[config.mk]
export PLATFORM = asap7
export DESIGN_NAME = alu_uart_sequencer
export DESIGN_NICKNAME = d
export VERILOG_FILES = /design/src/rtl/alu_uart_sequencer.sv
export SDC_FILE = /design/constraint.sdc
export NUM_CORES = 1
export LEC_CHECK = 0
export ABC_CLOCK_PERIOD_IN_PS = 159
export CORE_MARGIN = 1
export CORE_UTILIZATION = 45
export CORNER = BC
export DETAILED_ROUTE_END_ITERATION = 16
export DONT_BUFFER_PORTS = 1
export PLACE_DENSITY_LB_ADDON = 0.05
export SLEW_MARGIN = 20
export SYNTH_ARGS = -nofsm -noshare
export SYNTH_HDL_FRONTEND = slang
export SYNTH_SLANG_ARGS = --single-unit
export TNS_END_PERCENT = 5
[constraint.sdc]
# times in ps, capacitances in fF
create_clock -name i_clock -period 159 [get_ports i_clock]
set_clock_uncertainty 10 [all_clocks]
set_input_delay 31.8 -clock i_clock [delete_from_list [all_inputs] [get_ports i_clock]]
set_output_delay 31.8 -clock i_clock [all_outputs]
set_load 5 [all_outputs]
[src/rtl/alu_uart_sequencer.sv]
// Byte-stream front end for the ALU: collects A, B, opcode, executes, and hands the result to the UART TX (optional ALU_SEQ_TIMEOUT_EN inter-byte timeout).
// Latency: result captured one edge after the opcode byte; o_tx_start pulses on the following edge where i_tx_busy is low.
// Backpressure: waits in SEND for as long as i_tx_busy is high; rx bytes arriving during EXEC/SEND are dropped.
module alu_uart_sequencer #(
  parameter int NB_BITS        = 8,
  parameter int NB_OPE         = 6,
  parameter int TIMEOUT_CYCLES = 50000000
) (
  input  logic               i_clock,
  input  logic               i_reset,
  input  logic [NB_BITS-1:0] i_rx_data,
  input  logic               i_rx_valid,
  output logic [NB_BITS-1:0] o_tx_data,
  output logic               o_tx_start,
  input  logic               i_tx_busy,
  output logic [NB_BITS-1:0] o_dato_a,
  output logic [NB_BITS-1:0] o_dato_b,
  output logic [NB_OPE-1:0]  o_ope_sel,
  input  logic [NB_BITS-1:0] i_alu_result,
  output logic               o_busy
);

  typedef enum logic [2:0] {
    WAIT_A  = 3'd0,
    WAIT_B  = 3'd1,
    WAIT_OP = 3'd2,
    EXEC    = 3'd3,
    SEND    = 3'd4
  } state_t;

  state_t             state;
  logic [NB_BITS-1:0] result;

`ifdef ALU_SEQ_TIMEOUT_EN
  localparam int CNT_W = (TIMEOUT_CYCLES > 1) ? $clog2(TIMEOUT_CYCLES) : 1;
  localparam logic [CNT_W-1:0] CNT_LAST = CNT_W'(TIMEOUT_CYCLES - 1);
  logic [CNT_W-1:0] tmo_cnt;
`endif

  assign o_busy = (state != WAIT_A);

  always_ff @(posedge i_clock or posedge i_reset) begin
    if (i_reset) begin
      state      <= WAIT_A;
      o_dato_a   <= '0;
      o_dato_b   <= '0;
      o_ope_sel  <= '0;
      o_tx_data  <= '0;
      o_tx_start <= 1'b0;
      result     <= '0;
`ifdef ALU_SEQ_TIMEOUT_EN
      tmo_cnt    <= '0;
`endif
    end else begin
      o_tx_start <= 1'b0;
      case (state)
        WAIT_A: begin
`ifdef ALU_SEQ_TIMEOUT_EN
          tmo_cnt <= '0;
`endif
          if (i_rx_valid) begin
            o_dato_a <= i_rx_data;
            state    <= WAIT_B;
          end
        end
        WAIT_B: begin
          if (i_rx_valid) begin
            o_dato_b <= i_rx_data;
            state    <= WAIT_OP;
`ifdef ALU_SEQ_TIMEOUT_EN
            tmo_cnt  <= '0;
          end else if (tmo_cnt == CNT_LAST) begin
            tmo_cnt  <= '0;
            state    <= WAIT_A;
          end else begin
            tmo_cnt  <= tmo_cnt + 1'b1;
`endif
          end
        end
        WAIT_OP: begin
          if (i_rx_valid) begin
            // Only the low bits select the ALU operation; the rest of the byte is ignored.
            o_ope_sel <= i_rx_data[NB_OPE-1:0];
            state     <= EXEC;
`ifdef ALU_SEQ_TIMEOUT_EN
            tmo_cnt   <= '0;
          end else if (tmo_cnt == CNT_LAST) begin
            tmo_cnt   <= '0;
            state     <= WAIT_A;
          end else begin
            tmo_cnt   <= tmo_cnt + 1'b1;
`endif
          end
        end
        EXEC: begin
          // Operands have been stable for a full cycle, so the ALU output is settled.
          result <= i_alu_result;
          state  <= SEND;
        end
        SEND: begin
          if (!i_tx_busy) begin
            o_tx_data  <= result;
            o_tx_start <= 1'b1;
            state      <= WAIT_A;
          end
        end
        default: state <= WAIT_A;
      endcase
    end
  end

endmodule

==> results.ini, run 1 <==
[critical_path]
crit_family = flip-flops
critPathKind = reg -> out
critical_path_buf_inv_count = 1
r2r-start = state[0]
worst_setup_path_end_kind = output pin
crit_path_max_fanout = 2
max_stage_delay_ps = 47
cp_slowest_cell = DFFASRHQNx1
worstSetupStartpointType = register
crit_start = state[0]
r2r_cells = 6
r2r_setup_slack_ps = -2
required_ps = 117
worst-path-stages = 3
cp.arrival_ps = 132
crit_end = o_busy
crit_chain = BUFx3 -> AND2x4 -> NAND2x2
reg2reg_to = state[2]

[place]
dp.final_hpwl_um = 425
gp_congestion = 0.538
io_buffers = 0
place_inst = 297

[floorplanning]
die_h_um = 9.94
ios = 52
fp.coreArea_um2 = 61.7
fp.dieW_um = 9.94
dieArea_um2 = 98.8
start_util_pct = 45.9
rows = 29

[timing]
finalCritPeriodShare_pct = 109
finalHoldViolations = 0
slew_viol_final = 0
relSlewSlack_pct = 66.9
max_freq_ghz = 5.77
finalSetupViolations = 12
tightest_slew_ps = 106
finalCriticalPeriod_ps = 173
setup_slack_ps = -14.3
rsz0062_at_grt = yes

[outcome]
status = finished, violations left
violations = negative setup slack

[routing]
first_pass_iters = 3
wl_m4_um = 68
wl_m3_um = 263
top_layer_used = M5
num_vias = 1971
ant_nets = 0
drt_wl_total_um = 587
drt_iter0_markers = 65
wl_per_cell_um = 1.80
drt-m2-wl_um = 211
vias_per_cell = 6.03
drc_errors = 0

[synth]
syn_inst = 191
synth_seq_cells = 42
synth_top_area_share_pct = 56.1
yosys-top-cells-area = DFFASRHQNx1 56%, OA21x2 14%, OR4x1 7.9%
yosys_warnings = 1
ys_types = 21
ys_seq_area_share_pct = 56.1
yosysTopAreaCell = DFFASRHQNx1
syn_avg_cell_area_um2 = 0.148
synth_area_um2 = 28.4

[cts]
cts_tree = done
cts_buffers = 5
htree_levels = 2
clkTransAtPathRegs_ps = 26
clock_sinks = 42
cts-root-buf = BUFx2
clockBufferDepth = 2
clock_latency_ps = 39

[global_route]
track_usage_pct = 7.62
grt_first_pass_wirelength_um = 941
grt_pass1_vias = 1869
gr-total-overflow = 0
grt_max_degree = 43

[power_and_ir_drop]
power_leakage_nw = 16.2
p_total_mw = 2.19
vdd_drop_max_mv = 10.5
p_per_area_nw_per_um2 = 62400

[layout]
finalNonFillerCells = 327
fillCellCount = 333
diodes = 0
area_growth_pct = 23.7
fin_nets = 288
drive_gt1_share_pct = 40.5

[min_path]
hold_path.class = in -> reg

[flow_run]
cap_violations = 0

-- layout make-up --
cell class              count  area (um^2)  area share [%]
multi-input cells          94         9.55            27.2
inverters                  44         1.97            5.61
clock buffers               8        0.846            2.41
well taps                  58         1.69            4.82
flip-flops and latches     42         15.9            45.4
repair buffers             39         3.27            9.31
tie cells                  42         1.84            5.24
-- flip-flops by register name, summed over array words and instances (netlist names) --
name,count
o_tx_data,8
result,8
o_ope_sel,6
o_tx_start,1
state,3
o_dato_b,8
o_dato_a,8
-- power by group --
part,total [mW],switching [mW],internal (mW)
Combinational,1.18,0.693,0.489
Clock,0.247,0.125,0.121
Sequential,0.761,0.0608,0.700
Total,2.19,0.879,1.31
-- worst min-delay path by stage --
stage,start,endpoint,cells after the start
floorplan,i_rx_data[0],o_dato_a[0],1
global placement,i_rx_valid,state[0],2
detailed placement,i_rx_valid,state[0],2
CTS,i_rx_valid,state[0],3
global route,i_rx_valid,state[0],3
finish,i_rx_valid,o_dato_b[3],2
-- Yosys cell counts --
library cell	instances
NAND2x2	1
OR3x2	1
DFFASRHQNx1	42
INVx2	3
OR4x1	22
AOI21x1	1
AND2x2	2
INVx1	41
BUFx2	3
AND3x1	3
AND4x2	3
TIEHIx1	1
AO21x1	8
NAND2x1	3
OR3x1	1
OA21x2	39
BUFx6f	3
NOR2x2	1
BUFx3	2
BUFx4f	2
OR2x2	9
-- kinds of logic after synthesis --
| logic type | Yosys count | synth area share (%) |
|---|---|---|
| buffers and inverters | 54 | 10.7 |
| AO/OA/AOI/OAI | 48 | 16.9 |
| AND/OR/NAND/NOR | 46 | 16.1 |
| other | 1 | 0.154 |
| flip-flops | 42 | 56.1 |
-- cells in the final DEF (no fill, tap or decap) --
cell	instances
INVx1	41
INVx2	3
AND2x4	1
OR2x2	9
OR3x1	1
DFFASRHQNx1	42
BUFx3	16
BUFx6f	2
BUFx2	26
AND3x2	1
AO21x1	8
OA21x2	39
NOR2x2	1
BUFx4f	1
NAND2x2	3
OR3x2	1
BUFx12	1
AND4x2	3
AND3x1	2
TIEHIx1	42
AOI21x1	1
NAND2x1	1
BUFx8	1
AND2x2	1
OR4x1	22
-- timing repair --
item	in CTS	in global routing
setup buffers	2	0
gates resized for setup	4	1
pin swaps	2	1
setup endpoints to repair	23	18
hold endpoints to repair	49	0
hold buffers	20	0
-- per-stage QoR --
step | hold slack [ps] | TNS, ps | util [%] | setup slack [ps] | cell area, um^2
3_3_place_gp | 25.1 | 0 | 52.5 | 2.20 | 32.4
3_5_place_dp | 26.1 | -2.57 | 52.5 | -0.564 | 32.4
4_1_cts | 2.02 | -22.6 | 56.8 | -15.8 | 35.1
2_1_floorplan | 26.7 | 0 | - | 7.18 | 30.2
6_report | 2.73 | -24.4 | 56.8 | -14.3 | 35.1
5_1_grt | 0.779 | -85.6 | 56.8 | -18.9 | 35.1
-- layer usage --
metal  track usage [%]  vias to the layer above
M7                   0                        -
M6                   0                        0
M5                3.49                        0
M4                3.14                       43
M3                14.3                      124
M2                16.8                     1072
M1                   -                      732
Note: power is estimated with default switching activity, not from simulation.
==> run 2: changes to the inputs <==
==> constraint.sdc (replaced) <==
# times in ps, capacitances in fF
create_clock -name i_clock -period 159 [get_ports i_clock]
set_clock_uncertainty 10 [all_clocks]
set_input_delay 23.85 -clock i_clock [delete_from_list [all_inputs] [get_ports i_clock]]
set_output_delay 23.85 -clock i_clock [all_outputs]
set_load 5 [all_outputs]
==> run 2 against run 1 <==
- the run still ends with negative setup slack unresolved
- combinational power about the same
- final cell count up 3.7%
- non-clock buffer count up 12
- clock power about the same
- hold slack worse by 2.1 ps
- worst setup slack better by 7.0 ps
- sequential share of layout area down 1.2 points
- wire length up 2.4%
- critical path depth unchanged
- die area unchanged
- total power up 0.25%
==> results.ini, run 2 (synthesis results as in run 1) <==
[global_route]
grt_pass1_vias = 1965  ; +5.1%
grt_first_pass_wirelength_um = 953  ; +1.3%
grt_max_degree = 43  ; unchanged
track_usage_pct = 7.67  ; +0.056 points
gr-total-overflow = 0  ; unchanged

[power_and_ir_drop]
p_total_mw = 2.19  ; +0.25%
vdd_drop_max_mv = 10.8  ; +2.3%
power_leakage_nw = 16.7  ; +3.0%
p_per_area_nw_per_um2 = 60900  ; -2.4%

[floorplanning]
ios = 52  ; unchanged
die_h_um = 9.94  ; unchanged
dieArea_um2 = 98.8  ; unchanged
fp.dieW_um = 9.94  ; unchanged
rows = 29  ; unchanged
start_util_pct = 45.9  ; unchanged
fp.coreArea_um2 = 61.7  ; unchanged

[flow_run]
cap_violations = 0  ; unchanged

[timing]
max_freq_ghz = 6.01  ; +4.2%
setup_slack_ps = -7.35  ; +7.00 ps
finalHoldViolations = 0  ; unchanged
tightest_slew_ps = 95.9  ; -10.0 ps
finalSetupViolations = 9  ; -3
relSlewSlack_pct = 70.0  ; +3.1 points
tns_ps = -21.7  ; +2.66 ps
slew_viol_final = 0  ; unchanged
finalCriticalPeriod_ps = 166  ; -7.00 ps
finalCritPeriodShare_pct = 105  ; -4.4 points
rsz0062_at_grt = yes
holdWs_ps = 0.580  ; -2.15 ps

[cts]
clock_latency_ps = 39  ; about the same
clkTransAtPathRegs_ps = 28  ; +2 ps
clock_sinks = 42  ; unchanged
cts-root-buf = BUFx2
htree_levels = 2  ; unchanged
clockBufferDepth = 2  ; unchanged
cts_tree = done
cts_buffers = 5  ; unchanged

[critical_path]
worst_setup_path_end_kind = output pin
required_ps = 125  ; +8 ps
worstSetupStartpointType = register
cp.arrival_ps = 133  ; about the same
crit_path_max_fanout = 2  ; unchanged
critPathKind = reg -> out

[layout]
final_cell_mix = 42 x DFFASRHQNx1, 42 x TIEHIx1, 41 x INVx1, 41 x BUFx2, 39 x OA21x2
fin_nets = 300  ; +4.2%
area_growth_pct = 27.0
diodes = 0  ; unchanged
drive_gt1_share_pct = 42.7  ; +2.2 points

[routing]
num_vias = 2045  ; +3.8%
drc_errors = 0  ; unchanged
wl_m3_um = 290  ; +10%
drt_iter0_markers = 33  ; -49%
wl_per_cell_um = 1.77  ; -1.2%
drt-m2-wl_um = 221  ; +4.7%
ant_nets = 0  ; unchanged
wl_m4_um = 63  ; -7.4%
drt_wl_total_um = 601  ; +2.4%
vias_per_cell = 6.03  ; about the same
first_pass_iters = 3  ; unchanged

[place]
io_buffers = 0  ; unchanged
dp.final_hpwl_um = 422  ; -0.89%
gp_congestion = 0.527  ; -2.0%

[min_path]
hold_path.class = in -> reg

[outcome]
violations = negative setup slack
status = finished, violations left

## run 2: cell types whose count changed in the layout (fill, tap and decap cells not counted), sizes merged
cell	before	now
BUF	47	59
## run 2: final timing paths
path / startpoint / endpoint / slack [ps] / cells past startpoint
setup / recovery: state[0] / o_busy / -7 / 3
hold / removal: i_rx_data[2] / o_dato_a[2] / 0.6 / 3
setup reg to reg: state[1] / o_dato_a[1] / -2 / 4
hold reg to reg: result[7] / o_tx_data[7] / 40 / 2
max in group asynchronous: i_reset / state[0] / 103 / 4
min in group asynchronous: i_reset / o_dato_a[3] / 9 / 4
## run 2: final cells by class
type	instances	area, um^2
Sequential cell	42	15.9
Timing Repair Buffer	51	4.16
Tap cell	58	1.69
Clock buffer	8	0.846
Multi-Input combinational cell	94	9.59
Fill cell	330	25.7
Tie cell	42	1.84
Inverter	44	1.98
## run 2: metal layers
layer  part of all wire, %  vias to the layer above  global-route usage [%]
M1                       -                      756                       -
M2                      37                     1117                    17.3
M3                      48                      137                    15.3
M4                      10                       35                    2.81
M5                     4.3                        0                    2.20
M6                       0                        0                       0
M7                       0                        -                       0
## run 2: stage by stage
step | instances | worst slack [ps] | util, % | area, um^2
global route | 339 | -12.0 | 58.4 | 36.0
CTS | 337 | -13.6 | 58.1 | 35.9
floorplan | 232 | 7.47 | - | 30.2
detailed placement | 293 | 3.71 | 52.0 | 32.1
global placement | 293 | 5.92 | 52.0 | 32.1
finish | 339 | -7.35 | 58.4 | 36.0
## run 2: power by group
group	switching (mW)	internal (mW)	total (mW)
Sequential	0.0635	0.700	0.764
Combinational	0.696	0.487	1.18
Clock	0.126	0.121	0.247
Total	0.886	1.31	2.19
## run 2: timing repair
action,4_1_cts,5_1_grt
hold buffers,32,3
gates resized for setup,4,2
setup endpoints to repair,2,38
hold endpoints to repair,80,7
setup buffers,4,0
pin swaps,3,5
## run 2: critical path, cell delays in order (launching register included)
cell	delay [ps]
DFFASRHQNx1	49
AND2x4	19
BUFx6f	12
NAND2x2	12
==> run 3: changes to the inputs <==
- ABC_CLOCK_PERIOD_IN_PS: 159 -> 195
- clock period: 159 -> 195 ps (I/O delays scaled with it)
==> run 3 against run 2 <==
- the flow now finishes without violations
- clock power decreased by 38%
- total power is 25% lower
- die area did not move
- hold slack improved by 1.4 ps
- final cell count fell by 7.4%
- non-clock buffer count is 23 lower
- via count shrank 7.1%
- critical path depth down 1
- worst setup slack improved by 23 ps
- global-route usage is 0.52 points lower
==> results.ini, run 3 (synthesis results as in run 1) <==
[global_route]
track_usage_pct = 7.15  ; -0.52 points
gr-total-overflow = 0  ; unchanged
grt_pass1_vias = 1756  ; -11%
grt_first_pass_wirelength_um = 884  ; -7.2%
grt_max_degree = 43  ; unchanged

[cts]
cts_tree = done
cts_resized = 0  ; -4
cts_buffers = 5  ; unchanged
htree_levels = 2  ; unchanged
clockBufferDepth = 2  ; unchanged
clock_latency_ps = 38  ; -2 ps
clkTransAtPathRegs_ps = 26  ; -2 ps
cts-root-buf = BUFx2
clock_sinks = 42  ; unchanged

[floorplanning]
start_util_pct = 45.9  ; unchanged
fp.dieW_um = 9.94  ; unchanged
dieArea_um2 = 98.8  ; unchanged
fp.coreArea_um2 = 61.7  ; unchanged
ios = 52  ; unchanged
rows = 29  ; unchanged
die_h_um = 9.94  ; unchanged

[routing]
wl_per_cell_um = 1.79  ; +1.1%
drc_errors = 0  ; unchanged
drt_iter0_markers = 48  ; +45%
drt-m2-wl_um = 218  ; -1.4%
ant_nets = 0  ; unchanged
first_pass_iters = 4  ; +1
num_vias = 1900  ; -7.1%
wl_m3_um = 243  ; -16%
drt_wl_total_um = 563  ; -6.3%
wl_m4_um = 64  ; +1.6%
vias_per_cell = 6.05  ; +0.31%

[layout]
fin_nets = 277  ; -7.7%
area_growth_pct = 18.2
final_cell_mix = 42 x DFFASRHQNx1, 42 x TIEHIx1, 41 x INVx1, 39 x OA21x2, 26 x BUFx2
final_util_pct = 54.3  ; -4.1 points
diodes = 0  ; unchanged
drive_gt1_share_pct = 36.3  ; -6.4 points

[critical_path]
worst_setup_path_end_kind = output pin
cp_slowest_cell = DFFASRHQNx1
critical_path_buf_inv_count = 0  ; -1
crit_start = state[0]
worstSetupStartpointType = register
crit_family = simple AND/OR/NAND/NOR gates
crit_path_max_fanout = 11  ; +9
r2r-start = state[2]
r2r_cells = 4  ; unchanged
crit_end = o_busy
worst-path-stages = 2  ; -1
r2r_setup_slack_ps = 21  ; +23 ps
reg2reg_to = o_dato_a[6]
critPathKind = reg -> out
required_ps = 156  ; +31 ps
cp.arrival_ps = 140  ; +7 ps
crit_chain = AND2x2 -> NAND2x1
max_stage_delay_ps = 46  ; -3 ps

[power_and_ir_drop]
p_per_area_nw_per_um2 = 49300  ; -19%
vdd_drop_max_mv = 8.28  ; -23%
power_leakage_nw = 14.7  ; -12%

[timing]
slew_viol_final = 0  ; unchanged
finalCriticalPeriod_ps = 179
rsz0062_at_grt = no
tns_ps = 0  ; +21.7 ps
max_freq_ghz = 5.59
tightest_slew_ps = 95.2  ; -0.720 ps
relSlewSlack_pct = 70.3  ; +0.22 points
finalSetupViolations = 0  ; -9
finalCritPeriodShare_pct = 91.8
finalHoldViolations = 0  ; unchanged
holdWs_ps = 1.94  ; +1.36 ps

[outcome]
status = finished clean

[flow_run]
cap_violations = 0  ; unchanged

[place]
io_buffers = 0  ; unchanged
dp.final_hpwl_um = 402  ; -4.7%
gp_congestion = 0.527  ; about the same

[min_path]
hold_path.class = in -> reg

-- run 3: power by group --
| part | internal [mW] | total (mW) | switching (mW) |
|---|---|---|---|
| combinational | 0.337 | 0.879 | 0.541 |
| clock | 0.0579 | 0.152 | 0.0936 |
| sequential | 0.571 | 0.622 | 0.0507 |
-- run 3: how the worst min path moves through the flow --
stage                     slack (ps)            to          from  cells after the start
after global placement            23      state[0]    i_rx_valid                      2
after global routing             0.5  o_ope_sel[2]  i_rx_data[2]                      2
after CTS                        0.3      state[0]    i_rx_valid                      3
after floorplan                   24   o_dato_a[0]  i_rx_data[0]                      1
after detailed placement          23      state[0]    i_rx_valid                      2
final                              2  o_ope_sel[0]  i_rx_data[0]                      2
-- run 3: metal layers --
metal  vias up  GRT usage [%]  part of all wire (%)
M7           -              0                     0
M6           0              0                     0
M5           0           2.80                   6.6
M4          39           3.02                    11
M3         141           13.0                    43
M2        1012           16.6                    39
M1         708              -                     -
-- run 3: area by class of cell --
type / instances / area (um^2)
Tie cell: 42 / 1.84
Inverter: 44 / 1.97
Multi-Input combinational cell: 94 / 9.36
Timing Repair Buffer: 28 / 2.20
Fill cell: 347 / 28.2
Sequential cell: 42 / 15.9
Clock buffer: 6 / 0.539
Tap cell: 58 / 1.69
-- run 3: through the flow --
stage               setup WS, ps  cell area [um^2]  power [mW]  std cells
floorplan                   43.5              30.2        1.45        232
global placement            17.8              31.1        1.48        284
detailed placement          13.6              31.1        1.48        284
CTS                         2.32              33.3        1.65        312
global route                9.07              33.5        1.71        314
finish                      16.0              33.5        1.65        314
-- run 3: what timing repair did --
item                                    CTS  global route
pin swaps                                 0             0
cloned                                    0             0
endpoints found under the hold margin    59             3
hold buffers                             20             1
endpoints found under the setup margin    1             1
setup buffers                             2             1
-- run 3: worst register-to-register path, stage by stage (launching register included) --
cell	delay, ps
DFFASRHQNx1	58
BUFx6f	23
NAND2x2	23
OR3x2	29
OA21x2	20
